**config.mk**
```make
export PLATFORM = asap7
export DESIGN_NAME = alu_arbiter_flat
export DESIGN_NICKNAME = d
export VERILOG_FILES = /design/src/rtl/alu_arbiter_pkg.sv /design/src/rtl/alu_arbiter_if.sv /design/src/rtl/alu_arbiter_rr_arb2.sv /design/src/rtl/alu_arbiter.sv /design/src/flat_wrapper.sv
export SDC_FILE = /design/constraint.sdc
export NUM_CORES = 1
export LEC_CHECK = 0
export ABC_AREA = 1
export BUFFER_PORTS_ARGS = -buffer_cell BUFx2_ASAP7_75t_R
export CAP_MARGIN = 20
export CORE_UTILIZATION = 54
export CORNER = TC
export DETAILED_ROUTE_END_ITERATION = 10
export PLACE_DENSITY = 0.95
export SLEW_MARGIN = 10
export SYNTH_ARGS = -nofsm -noshare
export SYNTH_HDL_FRONTEND = slang
export SYNTH_SLANG_ARGS = --single-unit
```
**constraint.sdc**
```tcl
# times in ps, capacitances in fF
create_clock -name clk -period 660 [get_ports clk]
set_input_delay 33 -clock clk [delete_from_list [all_inputs] [get_ports clk]]
set_output_delay 33 -clock clk [all_outputs]
set_load 1 [all_outputs]
```
**src/rtl/alu_arbiter_pkg.sv**
```systemverilog
// Shared definitions for the ALU arbiter slice: ALU op codes, FSM state type,
// default widths and a small one-hot helper.
package alu_arbiter_pkg;

    localparam int unsigned WIDTH_DEF = 32;
    localparam int unsigned CTRLW_DEF = 3;
    localparam int unsigned NREQ      = 2;

    localparam logic [2:0] ALU_ADD  = 3'b000;
    localparam logic [2:0] ALU_SUB  = 3'b001;
    localparam logic [2:0] ALU_AND  = 3'b010;
    localparam logic [2:0] ALU_OR   = 3'b011;
    localparam logic [2:0] ALU_PASS = 3'b100;
    localparam logic [2:0] ALU_SLT  = 3'b101;

    typedef enum logic [1:0] {
        ARB_IDLE = 2'd0,
        ARB_EXEC = 2'd1,
        ARB_RESP = 2'd2
    } arb_state_t;

    // Requester index to one-hot request/response vector.
    function automatic logic [NREQ-1:0] idx_to_onehot(input logic idx);
        return idx ? 2'b10 : 2'b01;
    endfunction

endpackage

```
**src/rtl/alu_arbiter_if.sv**
```systemverilog
// Requester-side bundle of the ALU arbiter: request handshake with operands and
// the held response handshake.
//  master : requester side (drives requests, consumes responses)
//  slave  : arbiter side
interface alu_arbiter_if #(
    parameter int unsigned WIDTH = 32,
    parameter int unsigned CTRLW = 3
);
    logic [1:0]            ReqValid;
    logic [1:0]            ReqReady;
    logic [1:0][WIDTH-1:0] ReqSrcA;
    logic [1:0][WIDTH-1:0] ReqSrcB;
    logic [1:0][CTRLW-1:0] ReqCtrl;
    logic [1:0]            RespValid;
    logic [1:0]            RespReady;
    logic [WIDTH-1:0]      RespResult;
    logic                  RespZero;

    modport master (
        output ReqValid, ReqSrcA, ReqSrcB, ReqCtrl, RespReady,
        input  ReqReady, RespValid, RespResult, RespZero
    );

    modport slave (
        input  ReqValid, ReqSrcA, ReqSrcB, ReqCtrl, RespReady,
        output ReqReady, RespValid, RespResult, RespZero
    );
endinterface

```
**src/rtl/alu_arbiter_rr_arb2.sv**
```systemverilog
// Combinational two-way round-robin arbiter.
//  req_valid  : per-requester request
//  last_grant : index granted on the previous accept
//  grant      : one-hot grant (zero when nothing requests)
//  grant_idx  : index of the granted requester
module rr_arb2
    import alu_arbiter_pkg::*;
(
    input  logic [1:0] req_valid,
    input  logic       last_grant,
    output logic [1:0] grant,
    output logic       grant_idx
);

    always_comb begin
        grant_idx = 1'b0;
        grant     = 2'b00;
        case (req_valid)
            2'b01:   grant_idx = 1'b0;
            2'b10:   grant_idx = 1'b1;
            // Contention: whoever was not served last time goes first.
            2'b11:   grant_idx = ~last_grant;
            default: grant_idx = 1'b0;
        endcase
        if (|req_valid) begin
            grant = idx_to_onehot(grant_idx);
        end
    end

endmodule

```
**src/rtl/alu_arbiter.sv**
```systemverilog
// Shares one combinational ALU between two requesters. A granted request's
// operands are registered onto the ALU inputs, the ALU result is captured one
// cycle later and held under a valid/ready response handshake to its owner.
//  clk, reset_n          : clock, asynchronous active-low reset
//  bus (slave)           : request/response handshakes of both requesters
//  SrcA/SrcB/ALUControl  : registered operands/op to the ALU
//  ALUResult/Zero        : ALU outputs
module alu_arbiter
    import alu_arbiter_pkg::*;
#(
    parameter int unsigned WIDTH = WIDTH_DEF,
    parameter int unsigned CTRLW = CTRLW_DEF
) (
    input  logic             clk,
    input  logic             reset_n,
    alu_arbiter_if.slave     bus,
    output logic [WIDTH-1:0] SrcA,
    output logic [WIDTH-1:0] SrcB,
    output logic [CTRLW-1:0] ALUControl,
    input  logic [WIDTH-1:0] ALUResult,
    input  logic             Zero
);

    arb_state_t       state_q,      state_d;
    logic             last_grant_q, last_grant_d;
    logic             owner_q,      owner_d;
    logic [WIDTH-1:0] src_a_q,      src_a_d;
    logic [WIDTH-1:0] src_b_q,      src_b_d;
    logic [CTRLW-1:0] ctrl_q,       ctrl_d;
    logic [WIDTH-1:0] result_q,     result_d;
    logic             zero_q,       zero_d;
    logic [1:0]       resp_valid_q, resp_valid_d;

    logic [1:0]       grant;
    logic             grant_idx;

    rr_arb2 u_rr_arb2 (
        .req_valid  (bus.ReqValid),
        .last_grant (last_grant_q),
        .grant      (grant),
        .grant_idx  (grant_idx)
    );

    // Next-state and datapath register updates.
    always_comb begin
        state_d      = state_q;
        last_grant_d = last_grant_q;
        owner_d      = owner_q;
        src_a_d      = src_a_q;
        src_b_d      = src_b_q;
        ctrl_d       = ctrl_q;
        result_d     = result_q;
        zero_d       = zero_q;
        resp_valid_d = resp_valid_q;

        case (state_q)
            ARB_IDLE: begin
                if (|grant) begin
                    src_a_d      = bus.ReqSrcA[grant_idx];
                    src_b_d      = bus.ReqSrcB[grant_idx];
                    ctrl_d       = bus.ReqCtrl[grant_idx];
                    owner_d      = grant_idx;
                    last_grant_d = grant_idx;
                    state_d      = ARB_EXEC;
                end
            end
            ARB_EXEC: begin
                result_d     = ALUResult;
                zero_d       = Zero;
                resp_valid_d = idx_to_onehot(owner_q);
                state_d      = ARB_RESP;
            end
            ARB_RESP: begin
                // Only the owner's ready can retire the response.
                if (bus.RespReady[owner_q]) begin
                    resp_valid_d = 2'b00;
                    state_d      = ARB_IDLE;
                end
            end
            default: begin
                resp_valid_d = 2'b00;
                state_d      = ARB_IDLE;
            end
        endcase
    end

    // State and datapath registers.
    always_ff @(posedge clk or negedge reset_n) begin
        if (!reset_n) begin
            state_q      <= ARB_IDLE;
            last_grant_q <= 1'b1;
            owner_q      <= 1'b0;
            src_a_q      <= '0;
            src_b_q      <= '0;
            ctrl_q       <= '0;
            result_q     <= '0;
            zero_q       <= 1'b0;
            resp_valid_q <= 2'b00;
        end else begin
            state_q      <= state_d;
            last_grant_q <= last_grant_d;
            owner_q      <= owner_d;
            src_a_q      <= src_a_d;
            src_b_q      <= src_b_d;
            ctrl_q       <= ctrl_d;
            result_q     <= result_d;
            zero_q       <= zero_d;
            resp_valid_q <= resp_valid_d;
        end
    end

    // Accept is combinational in IDLE; held low while reset is applied.
    assign bus.ReqReady   = (reset_n && (state_q == ARB_IDLE)) ? grant : 2'b00;
    assign bus.RespValid  = resp_valid_q;
    assign bus.RespResult = result_q;
    assign bus.RespZero   = zero_q;
    assign SrcA           = src_a_q;
    assign SrcB           = src_b_q;
    assign ALUControl     = ctrl_q;

endmodule

```
**src/flat_wrapper.sv**
```systemverilog
// flat-port wrapper written by rule: the top's interface ports become plain ports
module alu_arbiter_flat import alu_arbiter_pkg::*;
#(
    parameter int unsigned WIDTH = WIDTH_DEF,
    parameter int unsigned CTRLW = CTRLW_DEF
)
  (clk, reset_n, SrcA, SrcB, ALUControl, ALUResult, Zero, bus_ReqValid, bus_ReqSrcA, bus_ReqSrcB, bus_ReqCtrl, bus_RespReady, bus_ReqReady, bus_RespValid, bus_RespResult, bus_RespZero);
  alu_arbiter_if #(.WIDTH(WIDTH), .CTRLW(CTRLW)) bus_i ();
  input  logic clk;
  input  logic reset_n;
  output logic [WIDTH-1:0] SrcA;
  output logic [WIDTH-1:0] SrcB;
  output logic [CTRLW-1:0] ALUControl;
  input  logic [WIDTH-1:0] ALUResult;
  input  logic Zero;
  input wire logic [$bits(bus_i.ReqValid)-1:0] bus_ReqValid;
  input wire logic [$bits(bus_i.ReqSrcA)-1:0] bus_ReqSrcA;
  input wire logic [$bits(bus_i.ReqSrcB)-1:0] bus_ReqSrcB;
  input wire logic [$bits(bus_i.ReqCtrl)-1:0] bus_ReqCtrl;
  input wire logic [$bits(bus_i.RespReady)-1:0] bus_RespReady;
  output wire logic [$bits(bus_i.ReqReady)-1:0] bus_ReqReady;
  output wire logic [$bits(bus_i.RespValid)-1:0] bus_RespValid;
  output wire logic [$bits(bus_i.RespResult)-1:0] bus_RespResult;
  output wire logic [$bits(bus_i.RespZero)-1:0] bus_RespZero;
  assign bus_i.ReqValid = bus_ReqValid;
  assign bus_i.ReqSrcA = bus_ReqSrcA;
  assign bus_i.ReqSrcB = bus_ReqSrcB;
  assign bus_i.ReqCtrl = bus_ReqCtrl;
  assign bus_i.RespReady = bus_RespReady;
  assign bus_ReqReady = bus_i.ReqReady;
  assign bus_RespValid = bus_i.RespValid;
  assign bus_RespResult = bus_i.RespResult;
  assign bus_RespZero = bus_i.RespZero;
  alu_arbiter #(.WIDTH(WIDTH), .CTRLW(CTRLW)) u_core (.clk(clk), .reset_n(reset_n), .bus(bus_i), .SrcA(SrcA), .SrcB(SrcB), .ALUControl(ALUControl), .ALUResult(ALUResult), .Zero(Zero));
endmodule
```
==> results of run 1 <==
## worst max-delay path: cells and delay by family, from the launching register on
family,cells,cell delay (ps)
DFF,1,72
AOI/OAI and AO/OA,1,19
buffers and inverters,3,170
and+or+nand+nor,3,104
## cells by family (layout without fill, tap and decap cells)
logic type / after synthesis / after routing
buf+inv: 144 / 700
flops: 106 / 106
compound gates: 173 / 173
simple gates: 183 / 183
other cells: 1 / 106
## synthesized netlist by cell type
master,number,area [um^2]
NAND2x2_ASAP7_75t_R,1,0.1458
BUFx4f_ASAP7_75t_R,1,0.1166
OAI21x1_ASAP7_75t_R,138,16.10
NOR2x1_ASAP7_75t_R,104,9.098
AOI21x1_ASAP7_75t_R,1,0.1166
BUFx2_ASAP7_75t_R,22,1.604
AO21x1_ASAP7_75t_R,34,2.974
BUFx3_ASAP7_75t_R,5,0.4374
AND3x1_ASAP7_75t_R,1,0.08748
INVx3_ASAP7_75t_R,1,0.07290
AND2x2_ASAP7_75t_R,1,0.08748
DFFASRHQNx1_ASAP7_75t_R,106,40.18
BUFx6f_ASAP7_75t_R,8,1.166
AND4x1_ASAP7_75t_R,1,0.1021
INVx1_ASAP7_75t_R,106,4.636
NAND2x1_ASAP7_75t_R,75,6.561
INVx2_ASAP7_75t_R,1,0.05832
TIEHIx1_ASAP7_75t_R,1,0.04374
## power by group through the flow
stage / Combinational [mW] / Clock, mW / Sequential [mW]
floorplan: 0.440 / 0 / 0.371
CTS: 0.690 / 0.108 / 0.370
global placement: 0.586 / 0 / 0.374
finish: 0.743 / 0.108 / 0.376
global route: 0.771 / 0.113 / 0.379
detailed placement: 0.603 / 0 / 0.376
## flip-flops by register name, indices dropped and copies added, names as in the netlist
name,flops
u_core.bus.RespZero,1
u_core.state_q,2
u_core.owner_q,1
u_core.last_grant_q,1
u_core.bus.RespResult,32
u_core.SrcB,32
u_core.SrcA,32
u_core.ALUControl,3
u_core.bus.RespValid,2
## metal layers
| layer | vias up | GRT usage [%] | wire (um) |
|---|---|---|---|
| M2 | 4332 | 30.40 | 751 |
| M4 | 171 | 6.809 | 503 |
| M5 | 0 | 5.933 | 175 |
| M6 | 0 | 0 | 0 |
| M1 | 3061 | - | - |
| M3 | 1004 | 31.99 | 1463 |
| M7 | - | 0 | 0 |
## through the flow
| step | cell area, um^2 | setup WS (ps) |
|---|---|---|
| final | 132.1 | 258.4 |
| after floorplan | 88.18 | 425.4 |
| after detailed placement | 109.0 | 298.5 |
| after global routing | 132.1 | 250.2 |
| after CTS | 126.4 | 283.2 |
| after global placement | 108.3 | 302.2 |
## worst paths after layout
| path | startpoint | end | cells past startpoint |
|---|---|---|---|
| worst max-delay path | u_core.last_grant_q | u_core.SrcA[9] | 7 |
| worst min-delay path | bus_ReqSrcB[18] | u_core.SrcB[18] | 4 |
| worst max register to register | u_core.last_grant_q | u_core.SrcA[9] | 7 |
| worst min register to register | u_core.bus.RespValid[0] | u_core.bus.RespValid[0] | 1 |
| max in group asynchronous | reset_n | u_core.last_grant_q | 4 |
| min in group asynchronous | reset_n | u_core.bus.RespResult[8] | 3 |
## final cells by class
type,count,area share (%)
Tap cell,90,1.987
Clock inverter,3,0.1876
Tie cell,106,3.510
Inverter,108,3.620
Timing Repair Buffer,576,32.41
Sequential cell,106,30.42
Multi-Input combinational cell,356,26.70
Clock buffer,13,1.170
==> impl_summary.txt, run 1 <==
----------------------------------------------------
[Timing]
  Worst Hold Margin ... 2.446 ps
  Final period util ... 60.84%
  Final setup fails ... 0
  Relative slew slack ... 29.56%
  RSZ-0062 raised after global routing ... no
  Actual slew at the worst max-slew pin ... 225.4 ps
  Clock Skew ... 4.481 ps
  Pins Over Slew Limit ... 0
  Peak Freq ... 2490 MHz
  Crit path time final ... 401.6 ps
  Total negative setup slack ... 0 ps
  Hold Violations, Final ... 0

[Clocking]
  H-tree lvl count ... 3
  Clock tree from TritonCTS ... built
  Clock edge transition at the registers on the reported setup and hold paths ... 31 ps
  CTS Root Cell ... BUFx4_ASAP7_75t_R
  Post-cts resize count ... 0
  Number of buffers between clock root and the deepest sink ... 2
  Sink count of the clock tree ... 106
  Later-pin clock latency in the skew report ... 67 ps
  Post-CTS setup buffer count ... 0
  Total clock buffers created by CTS ... 9
  Count of hold-fix buffers inserted at cts ... 214

[Yosys]
  Number of distinct library cell variants in the gate-level netlist after synthesis ... 18
  Sequential cell area fraction in the yosys report ... 48.07%
  Xor-xnor portion of the synthesized cell area ... 0%
  Compound-gate portion of the synthesized area ... 22.95%
  Basic-gate share of the synthesized area counting and, or, nand and nor cells ... 19.24%
  Arithmetic-cell share of the synthesized area counting full adders, half adders and majority gates ... 0%
  Yosys warnings ... 1
  Average size of a mapped cell ... 0.1377 um^2
  Main combinational cell family by area after synthesis ... compound AO/OA/AOI/OAI gates
  Gate Count Post-Synth ... 607
  Number of storage elements in the synthesis netlist ... 106
  Synthesized area ... 83.59 um^2

[Setup path]
  Critical-path top delay cell ... INVx3_ASAP7_75t_R
  Arrival time reported for the critical path endpoint ... 453 ps
  Startpoint Class ... flop
  Setup Crit Path Kind ... reg2reg
  Worst path cell trace ... NAND2x1 -> NAND2x2 -> INVx3 -> BUFx3 -> NOR2x1 -> OAI21x1 -> BUFx2
  Max stage delay on crit path ... 86 ps
  Largest driver fanout on the critical path ... 29
  Kind of end point of the critical path ... flop
  Required time of the critical path ... 711 ps
  Reg-to-reg setup timing slack ... 258 ps

[Power]
  Share of total power in sequential cells ... 30.6%
  Total power per unit cell area ... 9287 nW/um^2
  Leak ... 88.32 nW
  Switching Share ... 42.48%
  Total net switching power ... 0.5212 mW
  Overall power ... 1.227 mW
  Total internal power ... 0.7056 mW
  Comb pwr share ... 60.6%
  Worst IR Drop VDD ... 4.450 mV
  Share of power burned in the clock network ... 8.8%

[Finish]
  Commonest cells after routing, fill and taps aside ... 568 x BUFx2_ASAP7_75t_R, 138 x OAI21x1_ASAP7_75t_R, 106 x INVx1_ASAP7_75t_R, 106 x DFFASRHQNx1_ASAP7_75t_R, 106 x TIEHIx1_ASAP7_75t_R
  Filler-free cell count of the finished design ... 1,358
  Final-layout fill cell count ... 464
  Utilization after layout ... 87.93%
  Fraction of final layout cells with drive strength greater than 1 ... 47.00%
  Number of nets at the end of the flow ... 1,436
  Area growth from synthesis to layout ... 58.05%
  Commonest non-fill, non-tap cell in the layout ... BUFx2_ASAP7_75t_R
  Register area ... 40.18 um^2
  Area occupied by multi-input gates ... 35.27 um^2
  Count of antenna diodes in the layout ... 0

[Routing]
  First-iteration detailed-routing DRC count ... 203
  Post-DR vias/cell ... 6.309
  Vias after detailed routing ... 8,568
  Per-cell routed wire length ... 2.131 um
  Number of optimization iterations in the first detailed-route pass ... 4
  Sum of routed wire length over all layers ... 2.894 mm
  Final antenna-violating net count ... 0
  Number of DRC violations after detailed routing ... 0

[Global routing]
  First-pass GRT wire length ... 4.033 mm
  Vias in the first global route ... 7,825
  Total overflow reported by the global router ... 0
  Largest net degree at the start of global routing ... 72
  Global-route usage over all layers ... 15.31%

[Place]
  Detailed placer's ending HPWL ... 1.528 mm
  Number of cells in the design after placement ... 1,050
  PortBufs ... 276
  Weighted congestion at the end of routability-driven global placement ... 0.5788

[Floorplan]
  Core area ... 150.2 um^2
  Horizontal die dimension ... 14.44 um
  Full die area ... 208.5 um^2
  Chip height ... 14.44 um
  Total I/O pin count ... 277
  Number of placement rows ... 45
  Starting Density ... 55.63%

[Worst hold path]
  Worst min path class ... in2reg

[Flow run]
  MaxCap Viol Count ... 0

[Status]
  Outcome ... finished, final reports clean

----------------------------------------------------
Power figures use the tool's default switching activity.
==> inputs of run 2 (changes only) <==
Settings changed: CORE_UTILIZATION 54 to 50, PLACE_DENSITY 0.95 to 0.94.
Clock period 660 ps to 370 ps, I/O delays scaled along.
==> run 2 against run 1 <==
Compared with the run above: critical endpoint is now u_core.SrcA[30]; clock-buffer cell count grew 1; largest cell class unchanged; global-route usage is 1.7 points lower; wire length rose by 6.2%.
==> impl_summary.txt, run 2 (synthesis results as in run 1) <==
----------------------------------------------------
[Timing]
  Actual slew at the worst max-slew pin ... 258.6 ps
  Hold Violations, Final ... 0
  Relative slew slack ... 19.20%
  Total negative setup slack ... 0 ps
  Worst Hold Margin ... 3.414 ps
  RSZ-0062 raised after global routing ... no
  Final setup fails ... 0
  Peak Freq ... 3057 MHz
  Clock Skew ... 4.269 ps
  Final period util ... 88.40%
  Crit path time final ... 327.1 ps
  Pins Over Slew Limit ... 0

[Power]
  Share of total power in sequential cells ... 30.1%
  Switching Share ... 42.63%
  Total net switching power ... 0.9504 mW
  Worst IR Drop VDD ... 5.591 mV
  Leak ... 94.04 nW
  Total internal power ... 1.279 mW
  Share of power burned in the clock network ... 9.3%
  Total power per unit cell area ... 16,180 nW/um^2
  Comb pwr share ... 60.6%

[Floorplan]
  Starting Density ... 51.25%
  Chip height ... 14.93 um
  Number of placement rows ... 47
  Core area ... 163.1 um^2
  Total I/O pin count ... 277
  Horizontal die dimension ... 14.93 um
  Full die area ... 222.9 um^2

[Setup path]
  Worst path cell trace ... NAND2x1 -> NOR2x1 -> BUFx6f -> BUFx24 -> OAI21x1 -> OAI21x1 -> BUFx2
  Setup Crit Path Kind ... reg2reg
  Cell family contributing the most delay on the critical path ... buffers and inverters
  Critical Path Stages ... 7
  Cell seen most often among critical-path stages ... OAI21x1_ASAP7_75t_R
  Arrival time reported for the critical path endpoint ... 379 ps
  Kind of end point of the critical path ... flop
  Max stage delay on crit path ... 74 ps
  Largest driver fanout on the critical path ... 42
  Required time of the critical path ... 422 ps
  Critical-path top delay cell ... DFFASRHQNx1_ASAP7_75t_R
  Worst path bufs/invs ... 3
  Worst Reg2Reg Path Length in Cells ... 7
  Startpoint Class ... flop

[Clocking]
  Count of hold-fix buffers inserted at cts ... 215
  Post-CTS setup buffer count ... 0
  Number of buffers between clock root and the deepest sink ... 2
  CTS Root Cell ... BUFx4_ASAP7_75t_R
  Clock tree from TritonCTS ... built
  Clock edge transition at the registers on the reported setup and hold paths ... 33 ps
  Sink count of the clock tree ... 106
  Post-cts resize count ... 0
  H-tree lvl count ... 3
  Later-pin clock latency in the skew report ... 66 ps
  Total clock buffers created by CTS ... 9

[Global routing]
  Global-route usage over all layers ... 13.60%
  Largest net degree at the start of global routing ... 72
  First-pass GRT wire length ... 3.878 mm
  Total overflow reported by the global router ... 0
  Vias in the first global route ... 7,597

[Flow run]
  MaxCap Viol Count ... 0

[Routing]
  M4 WL post-DR ... 456 um
  Total M3 wirelength after detailed routing ... 1.583 mm
  Vias after detailed routing ... 9,064
  Number of DRC violations after detailed routing ... 0
  Post-DR vias/cell ... 6.325
  Number of optimization iterations in the first detailed-route pass ... 4
  Sum of routed wire segments on M2 ... 838 um
  Final antenna-violating net count ... 0
  Per-cell routed wire length ... 2.144 um
  First-iteration detailed-routing DRC count ... 190
  Sum of routed wire length over all layers ... 3.073 mm

[Worst hold path]
  Hold-critical path depth ... 5
  Worst min path class ... in2reg

[Place]
  PortBufs ... 276
  Weighted congestion at the end of routability-driven global placement ... 0.5887
  Detailed placer's ending HPWL ... 1.511 mm

[Finish]
  Number of nets at the end of the flow ... 1,507
  Count of antenna diodes in the layout ... 0
  Commonest cells after routing, fill and taps aside ... 636 x BUFx2_ASAP7_75t_R, 138 x OAI21x1_ASAP7_75t_R, 106 x INVx1_ASAP7_75t_R, 106 x DFFASRHQNx1_ASAP7_75t_R, 106 x TIEHIx1_ASAP7_75t_R
  Area growth from synthesis to layout ... 64.89%
  Commonest non-fill, non-tap cell in the layout ... BUFx2_ASAP7_75t_R
  Utilization after layout ... 84.51%
  Fraction of final layout cells with drive strength greater than 1 ... 49.81%

[Status]
  Outcome ... finished, final reports clean

----------------------------------------------------
run 2: changes by cell type in the layout (fill, tap and decap cells not counted):
cell                 change
BUFx10_ASAP7_75t_R       +1
BUFx16f_ASAP7_75t_R      -1
BUFx2_ASAP7_75t_R       +68
BUFx3_ASAP7_75t_R        -4
BUFx6f_ASAP7_75t_R       +8
INVx3_ASAP7_75t_R        -2
INVx4_ASAP7_75t_R        +1
run 2: area by class of cell:
| class | instances | area, um^2 |
|---|---|---|
| clock buffer | 14 | 1.750 |
| timing repair buffer | 647 | 48.27 |
| tie | 106 | 4.636 |
| sequential | 106 | 40.18 |
| clock inverter | 2 | 0.1895 |
| multi-input combinational | 356 | 35.27 |
| tap | 94 | 2.741 |
| fill | 518 | 25.27 |
| inverter | 108 | 4.782 |
run 2: per-stage QoR:
stage               setup slack, ps  cells  total power [mW]  area (um^2)
finish                        42.90   1433             2.229        137.8
global route                  40.83   1433             2.292        137.8
CTS                           38.31   1287             2.087        126.8
detailed placement            64.47   1056             1.742        109.2
global placement              94.30   1056             1.721        109.2
floorplan                     135.4    712             1.447        88.18
run 2: worst paths after layout:
path,endpoint,slack (ps),from
min in group asynchronous,u_core.last_grant_q,10,reset_n
worst min register to register,u_core.bus.RespValid[0],56,u_core.bus.RespValid[0]
worst min-delay path,u_core.SrcB[13],3,bus_ReqSrcB[13]
worst max-delay path,u_core.SrcA[30],43,u_core.state_q[0]
max in group asynchronous,u_core.SrcA[11],273,reset_n
worst max register to register,u_core.SrcA[30],43,u_core.state_q[0]
run 2: power groups by stage:
stage	clock [mW]	combinational, mW	sequential [mW]
2_1_floorplan	0	0.785	0.663
3_3_place_gp	0	1.05	0.667
3_5_place_dp	0	1.07	0.671
4_1_cts	0.204	1.22	0.660
5_1_grt	0.214	1.40	0.679
6_report	0.207	1.35	0.672
run 2: routing by layer:
| layer | vias up | track usage (%) | part of all wire (%) |
|---|---|---|---|
| M1 | 3203 | - | - |
| M2 | 4656 | 27.20 | 27 |
| M3 | 1014 | 27.51 | 52 |
| M4 | 191 | 6.897 | 15 |
| M5 | 0 | 5.241 | 6.3 |
| M6 | 0 | 0 | 0 |
| M7 | - | 0 | 0 |
run 2: worst reg2reg max path, stage delays in order, from the launching register on:
cell                     delay (ps)
DFFASRHQNx1_ASAP7_75t_R          74
NAND2x1_ASAP7_75t_R              19
NOR2x1_ASAP7_75t_R               24
BUFx6f_ASAP7_75t_R               46
BUFx24_ASAP7_75t_R               56
OAI21x1_ASAP7_75t_R              53
OAI21x1_ASAP7_75t_R              19
BUFx2_ASAP7_75t_R                21
==> inputs of run 3 (changes only) <==
Settings changed: PLACE_DENSITY 0.94 to 0.86.
==> run 3 against run 2 <==
Compared with the run above: cell count grew 6.0%; the flow now finishes with violations (hold timing); sequential power is essentially flat; design area increased by 4.3%; clock-buffer cell count down 4; flip-flop and latch count is the same; via count increased by 4.8%; wire length up 3.0%; maximum frequency is 4.7% lower; critical endpoint is now u_core.SrcA[20]; global-route usage fell by 0.46 points; die area stayed put; worst hold slack got worse by 3.5 ps; power is 3.4% higher.
==> impl_summary.txt, run 3 (synthesis results as in run 1) <==
----------------------------------------------------
[Status]
  Outcome ... finished, violations left
  Failing checks ... hold timing

[Routing]
  Total M3 wirelength after detailed routing ... 1.645 mm
  Final antenna-violating net count ... 0
  Number of DRC violations after detailed routing ... 0
  Sum of routed wire length over all layers ... 3.166 mm
  Number of optimization iterations in the first detailed-route pass ... 4
  Sum of routed wire segments on M2 ... 846 um
  Vias after detailed routing ... 9,496
  First-iteration detailed-routing DRC count ... 267
  M4 WL post-DR ... 457 um
  Per-cell routed wire length ... 2.084 um
  Post-DR vias/cell ... 6.251

[Timing]
  Final period util ... 92.72%
  Final setup fails ... 0
  Actual slew at the worst max-slew pin ... 277.0 ps
  RSZ-0062 raised after global routing ... no
  Hold Violations, Final ... 2
  Worst Hold Margin ... -0.05763 ps
  Relative slew slack ... 13.43%
  Pins Over Slew Limit ... 0
  Peak Freq ... 2915 MHz
  Total negative setup slack ... 0 ps
  Clock Skew ... 4.444 ps
  Crit path time final ... 343.1 ps

[Setup path]
  Kind of end point of the critical path ... flop
  Largest driver fanout on the critical path ... 71
  Worst path cell trace ... NAND2x1 -> NOR2x1 -> BUFx6f -> OAI21x1 -> OAI21x1 -> BUFx2
  Arrival time reported for the critical path endpoint ... 396 ps
  Startpoint Class ... flop
  Required time of the critical path ... 423 ps
  Setup Crit Path Kind ... reg2reg
  Cell family contributing the most delay on the critical path ... flip-flops
  Worst path bufs/invs ... 2
  Max stage delay on crit path ... 76 ps
  Cell seen most often among critical-path stages ... OAI21x1_ASAP7_75t_R
  Critical-path top delay cell ... DFFASRHQNx1_ASAP7_75t_R

[Finish]
  Filler-free cell count of the finished design ... 1,519
  Area growth from synthesis to layout ... 72.04%
  Count of antenna diodes in the layout ... 0
  Number of nets at the end of the flow ... 1,593
  Cell area after layout ... 143.8 um^2
  Commonest cells after routing, fill and taps aside ... 722 x BUFx2_ASAP7_75t_R, 138 x OAI21x1_ASAP7_75t_R, 106 x INVx1_ASAP7_75t_R, 106 x DFFASRHQNx1_ASAP7_75t_R, 106 x TIEHIx1_ASAP7_75t_R
  Final-layout fill cell count ... 469
  Commonest non-fill, non-tap cell in the layout ... BUFx2_ASAP7_75t_R
  Fraction of final layout cells with drive strength greater than 1 ... 52.84%

[Clocking]
  Sink count of the clock tree ... 106
  CTS Root Cell ... BUFx4_ASAP7_75t_R
  Clock edge transition at the registers on the reported setup and hold paths ... 33 ps
  Post-CTS setup buffer count ... 0
  H-tree lvl count ... 3
  Post-cts resize count ... 0
  Total clock buffers created by CTS ... 9
  Number of buffers between clock root and the deepest sink ... 2
  Later-pin clock latency in the skew report ... 68 ps
  Count of hold-fix buffers inserted at cts ... 217
  Clock tree from TritonCTS ... built

[Global routing]
  Most congested layer reported by global routing ... M3
  Global-route usage over all layers ... 13.14%
  Vias in the first global route ... 7,585
  M3 track utilization from global routing ... 26.51%
  Total overflow reported by the global router ... 0
  Fraction of M2 tracks used by global routing ... 26.50%
  Largest net degree at the start of global routing ... 91
  M4 capacity usage during global routing ... 5.985%
  First-pass GRT wire length ... 3.753 mm

[Power]
  Total power per unit cell area ... 16,030 nW/um^2
  Leak ... 99.99 nW
  Overall power ... 2.305 mW
  Comb pwr share ... 62.5%
  Switching Share ... 42.67%
  Share of power burned in the clock network ... 8.3%
  Share of total power in sequential cells ... 29.2%
  Worst IR Drop VDD ... 9.133 mV
  Total internal power ... 1.321 mW
  Total net switching power ... 0.9835 mW

[Floorplan]
  Total I/O pin count ... 277
  Core area ... 163.1 um^2
  Horizontal die dimension ... 14.93 um
  Chip height ... 14.93 um
  Starting Density ... 51.25%
  Full die area ... 222.9 um^2
  Number of placement rows ... 47

[Worst hold path]
  Worst min path class ... in2async

[Place]
  Placement Cell Area ... 109.3 um^2
  Weighted congestion at the end of routability-driven global placement ... 0.5811
  PortBufs ... 276
  Number of cells in the design after placement ... 1,056
  Detailed placer's ending HPWL ... 1.508 mm

[Flow run]
  MaxCap Viol Count ... 0

----------------------------------------------------
==> run 3: per-stage QoR <==
stage / utilization, % / setup WS [ps]
after floorplan: - / 135.4
after global placement: 67.03 / 91.99
after detailed placement: 67.03 / 86.70
after CTS: 77.89 / 37.60
after global routing: 88.17 / 29.33
final: 88.17 / 26.94
==> run 3: cell type report <==
cell class | instances | area, um^2 | share of cell area (%)
timing repair buffer | 733 | 54.30 | 37.76
sequential | 106 | 40.18 | 27.94
multi-input combinational | 356 | 35.27 | 24.53
inverter | 108 | 4.782 | 3.326
tie | 106 | 4.636 | 3.224
tap | 94 | 2.741 | 1.906
clock buffer | 10 | 1.094 | 0.7604
clock inverter | 6 | 0.8019 | 0.5576
==> run 3: worst paths after layout <==
check                                   startpoint                 endpoint  slack (ps)  depth (start not counted)
hold / removal                             reset_n        u_core.state_q[1]       -0.06                          4
max in group asynchronous                  reset_n          u_core.SrcB[22]         301                          4
hold reg to reg            u_core.bus.RespValid[0]  u_core.bus.RespValid[0]          56                          1
setup / recovery                 u_core.state_q[0]          u_core.SrcA[20]          27                          6
setup reg to reg                 u_core.state_q[0]          u_core.SrcA[20]          27                          6
min in group clk                    bus_ReqSrcA[1]           u_core.SrcA[1]         0.7                          5
==> run 3: routing by layer <==
layer,up-vias,part of all wire [%]
M4,225,14
M2,4869,27
M3,1023,52
M6,2,0
M7,-,0.063
M5,2,6.7
M1,3375,-
==> run 3: worst min-delay path, cell delays in order <==
cell and delay (ps):
BUFx2_ASAP7_75t_R 13, BUFx2_ASAP7_75t_R 16, BUFx3_ASAP7_75t_R 19, BUFx10_ASAP7_75t_R 37
==> run 3: power groups by stage <==
stage / clock network, mW / logic (mW) / registers, mW
after floorplan: 0 / 0.785 / 0.663
after global placement: 0 / 1.06 / 0.667
after detailed placement: 0 / 1.07 / 0.672
after CTS: 0.187 / 1.24 / 0.660
after global routing: 0.199 / 1.49 / 0.679
final: 0.192 / 1.44 / 0.672
